===== config.mk =====
export PLATFORM = ihp-sg13g2
export DESIGN_NAME = uart_rx_dzj
export DESIGN_NICKNAME = d
export VERILOG_FILES = /design/src/rtl/uart_pkg.sv /design/src/rtl/uart_baud_tick.sv /design/src/rtl/uart_rx_dzj.sv
export SDC_FILE = /design/constraint.sdc
export NUM_CORES = 1
export LEC_CHECK = 0
export BUFFER_PORTS_ARGS = -buffer_cell sg13g2_buf_2
export CAP_MARGIN = 25
export CORE_MARGIN = 24
export CORE_UTILIZATION = 53
export CTS_CLUSTER_SIZE = 7
export DETAILED_ROUTE_END_ITERATION = 10
export PLACE_DENSITY = 0.84
export SYNTH_ARGS = -nofsm -noshare
export SYNTH_HDL_FRONTEND = slang
export SYNTH_SLANG_ARGS = --single-unit
export TNS_END_PERCENT = 5

===== constraint.sdc =====
create_clock -name clk -period 1.52 [get_ports clk]
set_clock_uncertainty 0.2 [all_clocks]
set_input_delay 0.152 -clock clk [delete_from_list [all_inputs] [get_ports clk]]
set_output_delay 0.152 -clock clk [all_outputs]
set_load 0.01 [all_outputs]

===== src/rtl/uart_pkg.sv =====
`timescale 1ns/1ps
// Shared types, constants and helpers for the 8N1 UART receiver and its
// companion baud-tick generator.
package uart_pkg;

    // Receiver frame-tracking states
    typedef enum logic [2:0] {
        IDLE,
        START,
        DATA,
        STOP,
        WAIT_HIGH
    } rx_state_t;

    // Ticks per bit period
    localparam int OVERSAMPLE = 16;

    // Oversample positions inside a bit (s_cnt values)
    localparam logic [3:0] SAMPLE_A  = 4'd7;
    localparam logic [3:0] SAMPLE_B  = 4'd8;
    localparam logic [3:0] SAMPLE_C  = 4'd9;   // majority decision point
    localparam logic [3:0] LAST_TICK = 4'd15;  // last tick of a bit

    localparam int DATA_BITS = 8;

    // Clock cycles per oversample tick (integer floor)
    function automatic int calc_div(input int clk_freq, input int baud);
        return clk_freq / (baud * OVERSAMPLE);
    endfunction

    // Two-out-of-three vote
    function automatic logic maj3(input logic a, input logic b, input logic c);
        return (a & b) | (a & c) | (b & c);
    endfunction

endpackage


===== src/rtl/uart_baud_tick.sv =====
`timescale 1ns/1ps
// Oversample tick generator: one-clock tick every DIV clocks while enabled.
// The counter sits at 0 while disabled so the first tick after enabling
// lands exactly DIV clocks later, phase-aligning it to the enabling event.
module uart_baud_tick
    import uart_pkg::*;
#(
    parameter int CLK_FREQ = 50000000,
    parameter int BAUD     = 9600
) (
    input  logic clk,
    input  logic rst_n,
    input  logic en,
    output logic tick
);

    localparam int DIV = calc_div(CLK_FREQ, BAUD);
    localparam int CW  = (DIV > 1) ? $clog2(DIV) : 1;
    localparam logic [CW-1:0] LAST = CW'(DIV - 1);

    logic [CW-1:0] cnt_q;
    logic [CW-1:0] cnt_d;

    // Next count and tick strobe
    always_comb begin
        cnt_d = cnt_q;
        tick  = 1'b0;
        if (!en) begin
            cnt_d = '0;
        end else if (cnt_q == LAST) begin
            cnt_d = '0;
            tick  = 1'b1;
        end else begin
            cnt_d = cnt_q + CW'(1);
        end
    end

    // Divider counter register
    always_ff @(posedge clk or negedge rst_n) begin
        if (!rst_n) begin
            cnt_q <= '0;
        end else begin
            cnt_q <= cnt_d;
        end
    end

endmodule


===== src/rtl/uart_rx_dzj.sv =====
`timescale 1ns/1ps
// 8N1 UART receiver: 16x oversampling with a 3-sample majority vote per bit,
// valid/ready byte output, and false-start / framing / overrun detection.
module uart_rx_dzj
    import uart_pkg::*;
#(
    parameter int CLK_FREQ = 50000000,
    parameter int BAUD     = 9600
) (
    input  logic       clk,
    input  logic       rst_n,
    input  logic       rx,
    input  logic       rx_ready,
    output logic [7:0] rx_data,
    output logic       rx_valid,
    output logic       rx_busy,
    output logic       frame_err,
    output logic       overrun
);

    // sync_q[0], sync_q[1]: two-flop synchroniser; sync_q[2]: previous rx_s
    logic [2:0] sync_q;
    logic [2:0] sync_d;
    logic       rx_s;
    logic       rx_prev;

    rx_state_t  state_q, state_d;
    logic [3:0] s_cnt_q, s_cnt_d;
    logic [2:0] bit_cnt_q, bit_cnt_d;
    logic [1:0] samp_q, samp_d;
    logic [7:0] shift_q, shift_d;
    logic [7:0] rx_data_q, rx_data_d;
    logic       rx_valid_q, rx_valid_d;
    logic       frame_err_q, frame_err_d;
    logic       overrun_q, overrun_d;

    logic       tick;
    logic       tick_en;
    logic       maj;
    logic       deliver;

    assign rx_s    = sync_q[1];
    assign rx_prev = sync_q[2];
    assign tick_en = (state_q == START) || (state_q == DATA) || (state_q == STOP);

    uart_baud_tick #(
        .CLK_FREQ (CLK_FREQ),
        .BAUD     (BAUD)
    ) u_tick (
        .clk   (clk),
        .rst_n (rst_n),
        .en    (tick_en),
        .tick  (tick)
    );

    // Shift the raw line through the synchroniser and edge-history flop
    always_comb begin
        sync_d = {sync_q[1:0], rx};
    end

    // Synchroniser registers, idle-high at reset
    always_ff @(posedge clk or negedge rst_n) begin
        if (!rst_n) begin
            sync_q <= 3'b111;
        end else begin
            sync_q <= sync_d;
        end
    end

    // Frame FSM, bit sampling and output handshake
    always_comb begin
        state_d     = state_q;
        s_cnt_d     = s_cnt_q;
        bit_cnt_d   = bit_cnt_q;
        samp_d      = samp_q;
        shift_d     = shift_q;
        rx_data_d   = rx_data_q;
        rx_valid_d  = rx_valid_q;
        frame_err_d = 1'b0;
        overrun_d   = 1'b0;
        deliver     = 1'b0;
        maj         = maj3(samp_q[0], samp_q[1], rx_s);

        case (state_q)
            IDLE: begin
                s_cnt_d   = '0;
                bit_cnt_d = '0;
                if (rx_prev && !rx_s) begin
                    state_d = START;
                end
            end
            START, DATA, STOP: begin
                if (tick) begin
                    s_cnt_d = s_cnt_q + 4'd1;
                    if (s_cnt_q == SAMPLE_A) begin
                        samp_d[0] = rx_s;
                    end
                    if (s_cnt_q == SAMPLE_B) begin
                        samp_d[1] = rx_s;
                    end
                    if (s_cnt_q == SAMPLE_C) begin
                        if (state_q == START) begin
                            // A start bit that reads high is line noise
                            if (maj) begin
                                state_d = IDLE;
                            end
                        end else if (state_q == DATA) begin
                            shift_d = {maj, shift_q[7:1]};
                        end else begin
                            // Stop bit decided mid-bit so the next start
                            // edge can be caught without an idle gap
                            if (maj) begin
                                deliver = 1'b1;
                                state_d = IDLE;
                            end else begin
                                frame_err_d = 1'b1;
                                state_d     = WAIT_HIGH;
                            end
                        end
                    end
                    if (s_cnt_q == LAST_TICK) begin
                        if (state_q == START) begin
                            state_d   = DATA;
                            bit_cnt_d = '0;
                        end else if (state_q == DATA) begin
                            if (bit_cnt_q == 3'(DATA_BITS - 1)) begin
                                state_d   = STOP;
                                bit_cnt_d = '0;
                            end else begin
                                bit_cnt_d = bit_cnt_q + 3'd1;
                            end
                        end
                    end
                end
            end
            WAIT_HIGH: begin
                // Hold off while the line is broken/low
                if (rx_s) begin
                    state_d = IDLE;
                end
            end
            default: begin
                state_d = IDLE;
            end
        endcase

        if (rx_valid_q && rx_ready) begin
            rx_valid_d = 1'b0;
        end
        if (deliver) begin
            if (!rx_valid_q || rx_ready) begin
                rx_data_d  = shift_q;
                rx_valid_d = 1'b1;
            end else begin
                overrun_d = 1'b1;
            end
        end
    end

    // State, counters, data path and output registers
    always_ff @(posedge clk or negedge rst_n) begin
        if (!rst_n) begin
            state_q     <= IDLE;
            s_cnt_q     <= '0;
            bit_cnt_q   <= '0;
            samp_q      <= '0;
            shift_q     <= '0;
            rx_data_q   <= '0;
            rx_valid_q  <= 1'b0;
            frame_err_q <= 1'b0;
            overrun_q   <= 1'b0;
        end else begin
            state_q     <= state_d;
            s_cnt_q     <= s_cnt_d;
            bit_cnt_q   <= bit_cnt_d;
            samp_q      <= samp_d;
            shift_q     <= shift_d;
            rx_data_q   <= rx_data_d;
            rx_valid_q  <= rx_valid_d;
            frame_err_q <= frame_err_d;
            overrun_q   <= overrun_d;
        end
    end

    assign rx_data   = rx_data_q;
    assign rx_valid  = rx_valid_q;
    assign rx_busy   = (state_q != IDLE);
    assign frame_err = frame_err_q;
    assign overrun   = overrun_q;

endmodule

# Yosys cells after proc, flatten, opt, wreduce, memory -nomap -nowiden
# Index checks and enable logic that the tools add are counted.
# word_totals
reg_bits,43
input_bits,4
wordCells,96
# classes
add_sub_neg,3
eq_ne,15
mux,42
bitwise_logic,6
reduce_logical,18
# op_table
cell,n
3-bit two-way mux,17
1-bit two-way mux,19
9-bit two-way mux,2
4-bit equality test (second input constant),3
9-bit by 1-bit adder with 9-bit output (second input constant),1
9-bit equality test (second input constant),1
3-bit case mux with 3 select lines,1
3-bit AND reduction,3
2-bit inequality test (second input constant),4
4-bit case mux with 2 select lines,1
3-bit by 2-bit equality test with 1-bit output (second input constant),2
3-bit equality test (second input constant),2
3-bit case mux with 2 select lines,1
5-bit AND reduction,1
4-bit by 1-bit adder with 4-bit output (second input constant),1
4-bit by 3-bit equality test with 1-bit output (second input constant),1
4-bit two-way mux,1
2-bit AND reduction,2
4-bit AND reduction,1
3-bit by 1-bit adder with 3-bit output (second input constant),1
1-bit bitwise AND,3
3-bit by 1-bit equality test with 1-bit output (second input constant),1
3-bit zero test,1
1-bit logical OR,3
other kinds (8),11

# Longest topological paths before layout
# Gate-level depths: netlist (run 1).
# logic_depth
ltp_word,13
ltp_mapped,7

# Cells and area by module
# A second synthesis (run 1) with hierarchy kept.
# hier_totals
hier_cells,203
area_unflattened_um2,3793.9
# by_module_without_submodules
mod,n_inst,cells_each,area_each_um2,seq_area_each_um2
uart_rx_dzj,1,156,2959.2,1665.6
uart_baud_tick,1,47,834.6,440.9

# Worst setup path before layout (run 1)
# Ideal clock, no wire load.
# synth_path
path_kind,reg2reg
startpoint,register u_tick.cnt_q[3]
endpoint,register shift_q[0]
setup_ns,0.122
arrival_time_ns,1.235
setup_slack_ns,-0.037
stages_incl_launch_ff,7
n_path_buf,1
period_less_slack_ns,1.557
cell_sequence,dfrbpq_1 or2_1 nor4_2 buf_8 nand2_2 nor4_2 mux2_1
# synth_via
elab_chain_len,4
# synth_lines
element,line_no,rtl
start: declaration,uart_baud_tick.sv:21,logic [CW-1:0] cnt_q;
start signal: assignment,uart_baud_tick.sv:43,cnt_q <= cnt_d;
9-bit equality test,uart_baud_tick.sv:30,end else if (cnt_q == LAST) begin
1-bit two-way mux,uart_baud_tick.sv:30,
1-bit two-way mux,uart_baud_tick.sv:28,if (!en) begin
5-bit AND reduction (no source line),-,
end signal: assignment,uart_rx_dzj.sv:177,shift_q <= shift_d;
end: declaration,uart_rx_dzj.sv:31,"logic [7:0] shift_q, shift_d;"
# No other way between the ends.
# A chain may end at the register's enable or synchronous reset.

# Final worst setup path (run 1)
# layout_path
startpoint,register u_tick.cnt_q[6]
endpoint,register samp_q[0]
# layout_via
elab_chain_len,4
# layout_lines
element,line_no,rtl
9-bit equality test,uart_baud_tick.sv:30,
1-bit two-way mux,uart_baud_tick.sv:30,
1-bit two-way mux,uart_baud_tick.sv:28,
3-bit AND reduction (no source line),-,
end signal: assignment,uart_rx_dzj.sv:176,samp_q <= samp_d;
end: declaration,uart_rx_dzj.sv:30,"logic [1:0] samp_q, samp_d;"
# No other way between the ends.

==> impl_metrics.json, run 1 <==
{
  "dr_wl_metal4_um": 173,
  "ys_warn_count": 1,
  "powerDensity_nw_per_um2": 545,
  "status": "complete, no violations",
  "grt_max_degree": 9,
  "nets": 235,
  "avgSynthCellArea_um2": 19.8,
  "start_util_pct": 55.9,
  "io_buffer_count": 15,
  "fin_total_pwr_mw": 2.28,
  "slowest_stage": "dfrbpq_1",
  "vias_per_cell": 6.35,
  "critPathLaunchType": "flop",
  "vias": 1486,
  "final_common_cell": "dfrbpq_1",
  "place_area_um2": 3920,
  "drive_gt1_share_pct": 15.8,
  "gp_congestion": 0.469,
  "cts_tree": "done",
  "cellLeakagePower_nw": 174,
  "ys_seq_area_share_pct": 56.8,
  "cts_root_buf": "buf_4",
  "hold_violations": 0,
  "fmax_mhz": 709,
  "fp.dieH_um": 132,
  "cts_sinks": 43,
  "syn_to_final_growth_pct": 12.7,
  "die_w_um": 132,
  "coreArea_um2": 6630,
  "finalCritPeriodShare_pct": 92.7,
  "relSlewSlack_pct": 90.9,
  "maxCapViolations": 0,
  "drc": 0,
  "dp_hpwl_mm": 4.10,
  "fin_crit_ns": 1.41,
  "final-setup-viol-count": 0,
  "drv_slew": 0,
  "mappedNetlistArea_um2": 3710,
  "ys_ff_latch": 43,
  "ant_nets": 0,
  "grt_usage_pct": 4.62,
  "totalWireLength_mm": 5.47,
  "worst_slack_ns": 0.110,
  "taps": 0,
  "worstPathMaxFanout": 8,
  "arrival_ns": 1.32,
  "worst-path-buf-inv": 1,
  "cpPeakStageDelay_ns": 0.23,
  "grt_pass1_wl_mm": 9.21,
  "path_delay_family": "simple AND/OR/NAND/NOR gates",
  "synth_cells": 187,
  "wl_metal2_mm": 3.07,
  "antenna-diode-count": 0,
  "grt_setup_unrepaired": "true",
  "wire_per_inst_um": 23.4,
  "synth_cell_types": 32,
  "globalRouteOverflowTotal": 0,
  "worst-setup-path-type": "reg2reg",
  "cts_made_buffers": 9,
  "vdd_drop_max_mv": 3.49,
  "syn_nets": 191,
  "final_cell_area_um2": 4180,
  "wl_metal3_mm": 2.23,
  "htreeDepth": 3,
  "crit_path_end_kind": "flop",
  "crit_path_cell_trace": "nand2_2, nor4_2, buf_2, nand3_1, or4_1, mux2_1",
  "top_layer_used": "Metal4",
  "ios": 16,
  "drv_fanout": 0,
  "min_path_type": "reg2reg",
  "cts.path.max_buffers": 2,
  "antenna_found_initial": 0,
  "fp-row-count": 21,
  "pre_cts_ws_ns": 0.0529,
  "worst_pin_slew_ns": 0.229,
  "final_util_pct": 63.0,
  "clk_latency_ns": 0.23,
  "drt-initial-drc-count": 71,
  "firstDrtPassIters": 4,
  "die-area_um2": 17300,
  "layout_common_cells": "dfrbpq_1, mux2_1, buf_2",
  "grt_pass1_vias": 1557,
  "clkTransAtPathRegs_ns": 0.05,
  "worstPathRequired_ns": 1.43
}
synth_stat cells:
library cell	n	share of area [%]
dfrbpq_1	43	57
nand3b_1	1	0.34
and4_1	2	0.78
a221oi_1	1	0.39
a21o_1	5	1.7
nor3_1	12	2.9
nor2b_1	1	0.24
xnor2_1	3	1.2
xor2_1	4	1.6
buf_1	4	0.78
buf_8	2	1.3
or2_1	2	0.49
a21oi_1	7	1.7
nand3_1	10	2.4
nor2_1	12	2.3
nor4_1	2	0.59
inv_4	1	0.29
and2_1	6	1.5
nand2_2	3	0.88
or4_1	2	0.78
or3_1	1	0.34
inv_1	8	1.2
nor2_2	1	0.29
and3_1	1	0.34
nand2_1	10	2.0
nor4_2	2	1.2
o21ai_1	8	2.0
buf_2	1	0.24
nand4_1	7	2.1
nand2b_2	1	0.39
mux2_1	21	10
nand2b_1	3	0.73
worst register-to-register path: cells and delay by family (launching register included):
kind / cells / stage delay [ns]
flops: 1 / 0.23
buf+inv: 1 / 0.16
simple gates: 4 / 0.56
mux: 1 / 0.14
cell families after synthesis:
family                 share of synthesized area (%)
AO/OA/AOI/OAI                                   5.78
XOR/XNOR                                        2.74
buffers and inverters                           3.77
flip-flops                                      56.8
multiplexers                                    10.3
AND/OR/NAND/NOR                                 20.6
worst paths after layout:
| check | startpoint | to | slack (ns) | depth (start not counted) |
|---|---|---|---|---|
| worst max-delay path | u_tick.cnt_q[6] | samp_q[0] | 0.11 | 6 |
| worst min-delay path | sync_q[1] | sync_q[2] | 0.07 | 0 |
| worst max register to register | u_tick.cnt_q[6] | samp_q[0] | 0.11 | 6 |
| worst min register to register | sync_q[1] | sync_q[2] | 0.07 | 0 |
| max in group asynchronous | rst_n | rx_data[3] | 0.40 | 4 |
| min in group asynchronous | rst_n | bit_cnt_q[1] | 0.30 | 2 |
cell type report:
cell class	count	area, µm²
clock buffers	9	131
clock inverters	5	27.2
fillers	334	2450
inverters	9	54.4
multi-input cells	128	1460
flip-flops and latches	43	2110
repair buffers	40	397
state kept, by name (all words and copies together) (netlist names):
register,flops
rx_valid,1
shift_q,8
frame_err,1
s_cnt_q,4
u_tick.cnt_q,9
samp_q,2
state_q,3
rx_data,8
sync_q,3
bit_cnt_q,3
overrun,1
per-layer routing:
| metal | vias to the layer above | GRT usage (%) |
|---|---|---|
| Metal2 | 673 | 12.7 |
| Metal4 | 0 | 0 |
| Metal3 | 27 | 6.53 |
| Metal1 | 786 | - |
| Metal5 | - | 0 |
metrics by stage:
step	setup TNS (ns)	instances	hold slack, ns
after floorplan	0	187	-0.0164
after global placement	0	214	-0.0163
final	0	234	0.0664
after CTS	0	232	0.0711
after global routing	-0.0223	234	0.0826
after detailed placement	0	214	-0.0158
timing repair:
| action | CTS | global route |
|---|---|---|
| endpoints found under the hold margin | 8 | 0 |
| gates resized for setup | 0 | 2 |
| setup buffers | 0 | 2 |
| hold buffers | 4 | 0 |
| setup endpoints to repair | 0 | 23 |
power by group:
part	total, mW	internal (mW)	switching [mW]
clock network	0.473	0.227	0.246
registers	1.65	1.60	0.0493
logic	0.148	0.0710	0.0773
(Power assumes the default switching activity.)
==> run 2: changes to the inputs <==
Settings changed: ABC_AREA from default to 1, CORE_UTILIZATION 53 to 54, CTS_BUF_LIST from default to sg13g2_buf_2, PLACE_DENSITY 0.84 to 0.86.
==> run 2 against run 1 <==
Compared with the run above: via count grew 5.9%; core utilization down 1.5 points; worst hold slack worse by 0.064 ns; die area fell by 1.5%; count of clock-buffer cells in the layout unchanged; clock power down 22%; fmax up 1.6%; routed wire length fell by 3.6%; critical path depth rose by 2; critical path type unchanged; largest cell class unchanged.
==> impl_metrics.json, run 2 <==
{
  "status": "complete, no violations",
  "final_common_cell": "nand2_1",
  "htreeDepth": 3,
  "grt_usage_pct": 4.51,
  "drt-initial-drc-count": 117,
  "worstPathRequired_ns": 1.45,
  "ff2ff_setup_slack_ns": 0.13,
  "globalRouteOverflowTotal": 0,
  "reg2reg_depth": 8,
  "arrival_ns": 1.32,
  "vdd_drop_max_mv": 5.93,
  "fin_crit_ns": 1.39,
  "start_util_pct": 56.3,
  "synth_most_common_cell": "nand2_1",
  "min_path_type": "reg2reg",
  "worstPathMaxFanout": 8,
  "final_cell_area_um2": 4030,
  "place_area_um2": 3870,
  "pre_cts_ws_ns": 0.162,
  "synth_common_cells": "nand2_1, dfrbpq_1, nor2_1, inv_1, o21ai_1",
  "drv_fanout": 0,
  "vias_per_cell": 5.64,
  "die_w_um": 131,
  "powerDensity_nw_per_um2": 560,
  "coreArea_um2": 6550,
  "n_fill_cell": 338,
  "grt_max_degree": 9,
  "critPathLaunchType": "flop",
  "largest_register_ff_count": 9,
  "synth_cells": 238,
  "yosysTopAreaCellShare_pct": 57.1,
  "worst_slack_ns": 0.133,
  "ys_seq_area_share_pct": 57.1,
  "totalWireLength_mm": 5.28,
  "cts_setup_buffers": 0,
  "die-area_um2": 17100,
  "synth_area_leaders": "dfrbpq_1, nand2_1, nor2_1",
  "hold_violations": 0,
  "rr_endpoint": "shift_q[5]",
  "vias": 1573,
  "syn_to_final_growth_pct": 9.29,
  "ys_warn_count": 1,
  "avgSynthCellArea_um2": 15.5,
  "firstDrtPassIters": 4,
  "timing.setup.tns_ns": 0,
  "maxCapViolations": 0,
  "io_buffer_count": 15,
  "wire_per_inst_um": 18.9,
  "reg2reg_from": "u_tick.cnt_q[0]",
  "final-setup-viol-count": 0,
  "synth_cell_types": 23,
  "top_register": "u_tick.cnt_q",
  "fmax_mhz": 721,
  "ios": 16,
  "antenna_found_initial": 0,
  "drc": 0,
  "taps": 0,
  "cts_root_buf": "buf_2",
  "layout_common_cells": "nand2_1, dfrbpq_1, inv_1",
  "worst_pin_slew_ns": 0.220,
  "fp-row-count": 21,
  "grt_setup_unrepaired": "false",
  "worstSetupStartpoint": "u_tick.cnt_q[0]",
  "worst-setup-path-type": "reg2reg",
  "cts_made_buffers": 9,
  "syn_nets": 242,
  "synth_flop_cell": "dfrbpq_1",
  "nets": 280,
  "cts_tree": "done",
  "gp_congestion": 0.495,
  "crit_end": "shift_q[5]",
  "antenna-diode-count": 0,
  "clkTransAtPathRegs_ns": 0.06,
  "ant_nets": 0,
  "cts.path.max_buffers": 2,
  "cts_sinks": 43,
  "grt_pass1_vias": 1584,
  "drv_slew": 0,
  "cellLeakagePower_nw": 177,
  "relSlewSlack_pct": 91.2,
  "clk_latency_ns": 0.26,
  "finalCritPeriodShare_pct": 91.2,
  "dp_hpwl_mm": 4.04,
  "yosysTopAreaCell": "dfrbpq_1",
  "ys_ff_latch": 43,
  "fp.dieH_um": 131,
  "grt_pass1_wl_mm": 8.84,
  "crit_path_end_kind": "flop",
  "mappedNetlistArea_um2": 3690,
  "drive_gt1_share_pct": 15.1
}
==> run 2: cell types whose count changed in the layout (fill, tap and decap cells not counted), moves of 5 or more <==
| cell | previous run | this run |
|---|---|---|
| nand2_1 | 10 | 72 |
| mux2_1 | 21 | 1 |
| inv_1 | 13 | 27 |
| nor2_1 | 12 | 25 |
| buf_4 | 10 | 0 |
| buf_2 | 17 | 26 |
| and2_1 | 6 | 0 |
| a21o_1 | 5 | 0 |
| buf_1 | 16 | 11 |
| nand4_1 | 7 | 2 |
| nor2b_1 | 1 | 6 |
| o21ai_1 | 8 | 13 |
==> run 2: repair_timing <==
action	CTS	global route
hold endpoints to repair	5	0
hold buffers	3	0
gates resized for setup	0	1
setup endpoints to repair	0	3
==> run 2: logic make-up (layout without fill, tap and decap cells) <==
group / after synthesis / after routing / synth area share, %
simple gates: 146 / 146 / 32.4
mux: 1 / 1 / 0.492
buf+inv: 30 / 71 / 5.56
compound gates: 18 / 18 / 4.42
flops: 43 / 43 / 57.1
==> run 2: layer usage <==
| metal | vias up | GRT usage (%) | wire [µm] |
|---|---|---|---|
| Metal1 | 857 | - | - |
| Metal2 | 679 | 11.4 | 2730 |
| Metal3 | 37 | 7.13 | 2380 |
| Metal4 | 0 | 0 | 161 |
| Metal5 | - | 0 | 0 |
==> run 2: how the worst min path moves through the flow <==
stage | start | to | depth (start not counted)
4_1_cts | sync_q[0] | sync_q[1] | 0
2_1_floorplan | sync_q[0] | sync_q[1] | 0
5_1_grt | sync_q[0] | sync_q[1] | 0
6_report | sync_q[0] | sync_q[1] | 0
3_3_place_gp | sync_q[0] | sync_q[1] | 0
3_5_place_dp | sync_q[0] | sync_q[1] | 0
==> run 2: where the power goes <==
part | switching (mW) | total, mW | internal (mW)
registers | 0.0397 | 1.66 | 1.62
clock network | 0.241 | 0.367 | 0.127
logic | 0.140 | 0.226 | 0.0861
==> run 2: layout make-up <==
class	count	area (µm²)	area share, %
clock buffers	9	81.6	2.02
clock inverters	5	27.2	0.675
inverters	26	152	3.78
multi-input cells	165	1380	34.3
flip-flops and latches	43	2110	52.2
repair buffers	31	283	7.02
==> run 2: stage by stage <==
stage	total power, mW	utilization, %	hold slack (ns)	instances
after floorplan	1.84	-	-0.0164	238
after global routing	2.35	61.5	0.0133	279
after global placement	1.91	59.1	-0.0120	262
after detailed placement	1.92	59.1	-0.0130	262
final	2.26	61.5	0.00267	279
after CTS	2.27	61.5	0.00494	279
==> run 2: critical path, cell delays in order, from the launching register on <==
cell and delay (ns):
dfrbpq_1 0.22, inv_2 0.04, nand2_2 0.06, nor2_2 0.05
nand3_1 0.11, nor2_2 0.19, nand2_2 0.12, buf_1 0.16
o21ai_1 0.11
==> run 3: changes to the inputs <==
Settings changed: PLACE_DENSITY 0.86 to 0.79.
==> run 3 against run 2 <==
Compared with the run above: routed wire length up 2.2%; count of clock-buffer cells in the layout unchanged; sequential share of layout area down 0.30 points; global-route usage hardly changed; clock power about the same; final cell count up 0.72%.
==> impl_metrics.json, run 3 (synthesized netlist as in run 2, its figures left out) <==
{
  "crit_path_end_kind": "flop",
  "grt_setup_unrepaired": "false",
  "fp.dieH_um": 131,
  "reg2reg_depth": 8,
  "dp_hpwl_mm": 4.11,
  "drv_slew": 0,
  "drt-initial-drc-count": 67,
  "switching_share_pct": 18.6,
  "clk_latency_ns": 0.26,
  "p_int_mw": 1.84,
  "globalRouteOverflowTotal": 0,
  "power.switching_mw": 0.420,
  "cellLeakagePower_nw": 170,
  "cp_num_cells": 8,
  "maxCapViolations": 0,
  "vias": 1579,
  "cts_sinks": 43,
  "nets": 282,
  "grt_usage_pct": 4.49,
  "powerDensity_nw_per_um2": 556,
  "die-area_um2": 17100,
  "ios": 16,
  "clkTransAtPathRegs_ns": 0.07,
  "worst-path-buf-inv": 2,
  "worstPathMaxFanout": 8,
  "drive_gt1_share_pct": 14.9,
  "rr_endpoint": "rx_data[0]",
  "crit_end": "rx_data[0]",
  "io_buffer_count": 15,
  "reg2reg_from": "state_q[0]",
  "clkPwrFrac_pct": 16.1,
  "antenna_found_initial": 0,
  "fp-row-count": 21,
  "critPathLaunchType": "flop",
  "place_area_um2": 3890,
  "final_common_cell": "nand2_1",
  "start_util_pct": 56.3,
  "cpPeakStageDelay_ns": 0.21,
  "totalWireLength_mm": 5.39,
  "worst_pin_slew_ns": 0.215,
  "die_w_um": 131,
  "cts_tree": "done",
  "ant_nets": 0,
  "comb_power_share_pct": 10.1,
  "vdd_drop_max_mv": 9.33,
  "antenna-diode-count": 0,
  "slowest_stage": "dfrbpq_1",
  "coreArea_um2": 6550,
  "gp_congestion": 0.480,
  "firstDrtPassIters": 4,
  "final-setup-viol-count": 0,
  "finalCritPeriodShare_pct": 90.0,
  "cts_root_buf": "buf_2",
  "taps": 0,
  "worst-setup-path-type": "reg2reg",
  "largest_register_ff_count": 9,
  "status": "complete, no violations",
  "timing.setup.tns_ns": 0,
  "final_cell_area_um2": 4060,
  "cts.path.max_buffers": 2,
  "top_register": "u_tick.cnt_q",
  "p_seq_share_pct": 73.7,
  "relSlewSlack_pct": 91.4,
  "arrival_ns": 1.31,
  "drc": 0,
  "grt_pass1_wl_mm": 8.63,
  "ff2ff_setup_slack_ns": 0.15,
  "vias_per_cell": 5.62,
  "path_delay_family": "simple AND/OR/NAND/NOR gates",
  "fmax_mhz": 731,
  "cts_made_buffers": 9,
  "grt_pass1_vias": 1558,
  "layout_common_cells": "nand2_1, dfrbpq_1, inv_1",
  "htreeDepth": 3,
  "wire_per_inst_um": 19.2,
  "min_path_type": "reg2reg",
  "worstPathRequired_ns": 1.46,
  "hold_violations": 0,
  "syn_to_final_growth_pct": 9.93,
  "grt_max_degree": 9,
  "cp_common_cell": "nand2_1",
  "fin_crit_ns": 1.37,
  "worstSetupStartpoint": "state_q[0]",
  "final_util_pct": 61.9,
  "drv_fanout": 0,
  "crit_path_cell_trace": "inv_1, nand2_1, nand2_2, nor2_2, nand3_1, buf_1, nand2_1, nand2_1"
}
==> run 3: cell types whose count changed in the layout (fill, tap and decap cells not counted), sizes merged <==
| cell | before | now |
|---|---|---|
| buf | 37 | 39 |
==> run 3: how the worst min path moves through the flow <==
stage	cells past startpoint	to	startpoint
2_1_floorplan	0	sync_q[1]	sync_q[0]
3_3_place_gp	0	sync_q[1]	sync_q[0]
3_5_place_dp	0	sync_q[1]	sync_q[0]
4_1_cts	0	sync_q[1]	sync_q[0]
5_1_grt	0	sync_q[1]	sync_q[0]
6_report	0	sync_q[1]	sync_q[0]
==> run 3: metal layers <==
layer   up-vias  routed length, µm  GRT usage (%)
Metal2      688               2650           10.5
Metal3       28               2570           7.78
Metal1      863                  -              -
Metal4        0                180              0
Metal5        -                  0              0
==> run 3: cell type report <==
type                            instances  area (µm²)
Timing Repair Buffer                   33         303
Clock buffer                            9        81.6
Clock inverter                          5        27.2
Fill cell                             356        2500
Inverter                               26         152
Sequential cell                        43        2110
Multi-Input combinational cell        165        1390
==> run 3: what timing repair did <==
action / in CTS / in global routing
endpoints found under the hold margin: 8 / 0
gates resized for setup: 0 / 1
setup buffers: 0 / 0
hold buffers: 3 / 0
endpoints found under the setup margin: 0 / 2
==> run 3: per-stage QoR <==
stage          power, mW  instances  hold WS (ns)  setup slack, ns
3_3_place_gp        1.91        264      -0.00789            0.147
6_report            2.26        281       0.00615            0.152
4_1_cts             2.27        281       0.00949            0.154
2_1_floorplan       1.84        238       -0.0164            0.357
5_1_grt             2.34        281        0.0191           0.0266
3_5_place_dp        1.92        264       -0.0138            0.172
==> run 3: power groups by stage <==
| stage | Combinational, mW | Sequential, mW | Clock, mW |
|---|---|---|---|
| 2_1_floorplan | 0.159 | 1.68 | 0 |
| 3_3_place_gp | 0.219 | 1.69 | 0 |
| 3_5_place_dp | 0.226 | 1.69 | 0 |
| 4_1_cts | 0.230 | 1.66 | 0.375 |
| 5_1_grt | 0.260 | 1.67 | 0.415 |
| 6_report | 0.229 | 1.66 | 0.364 |
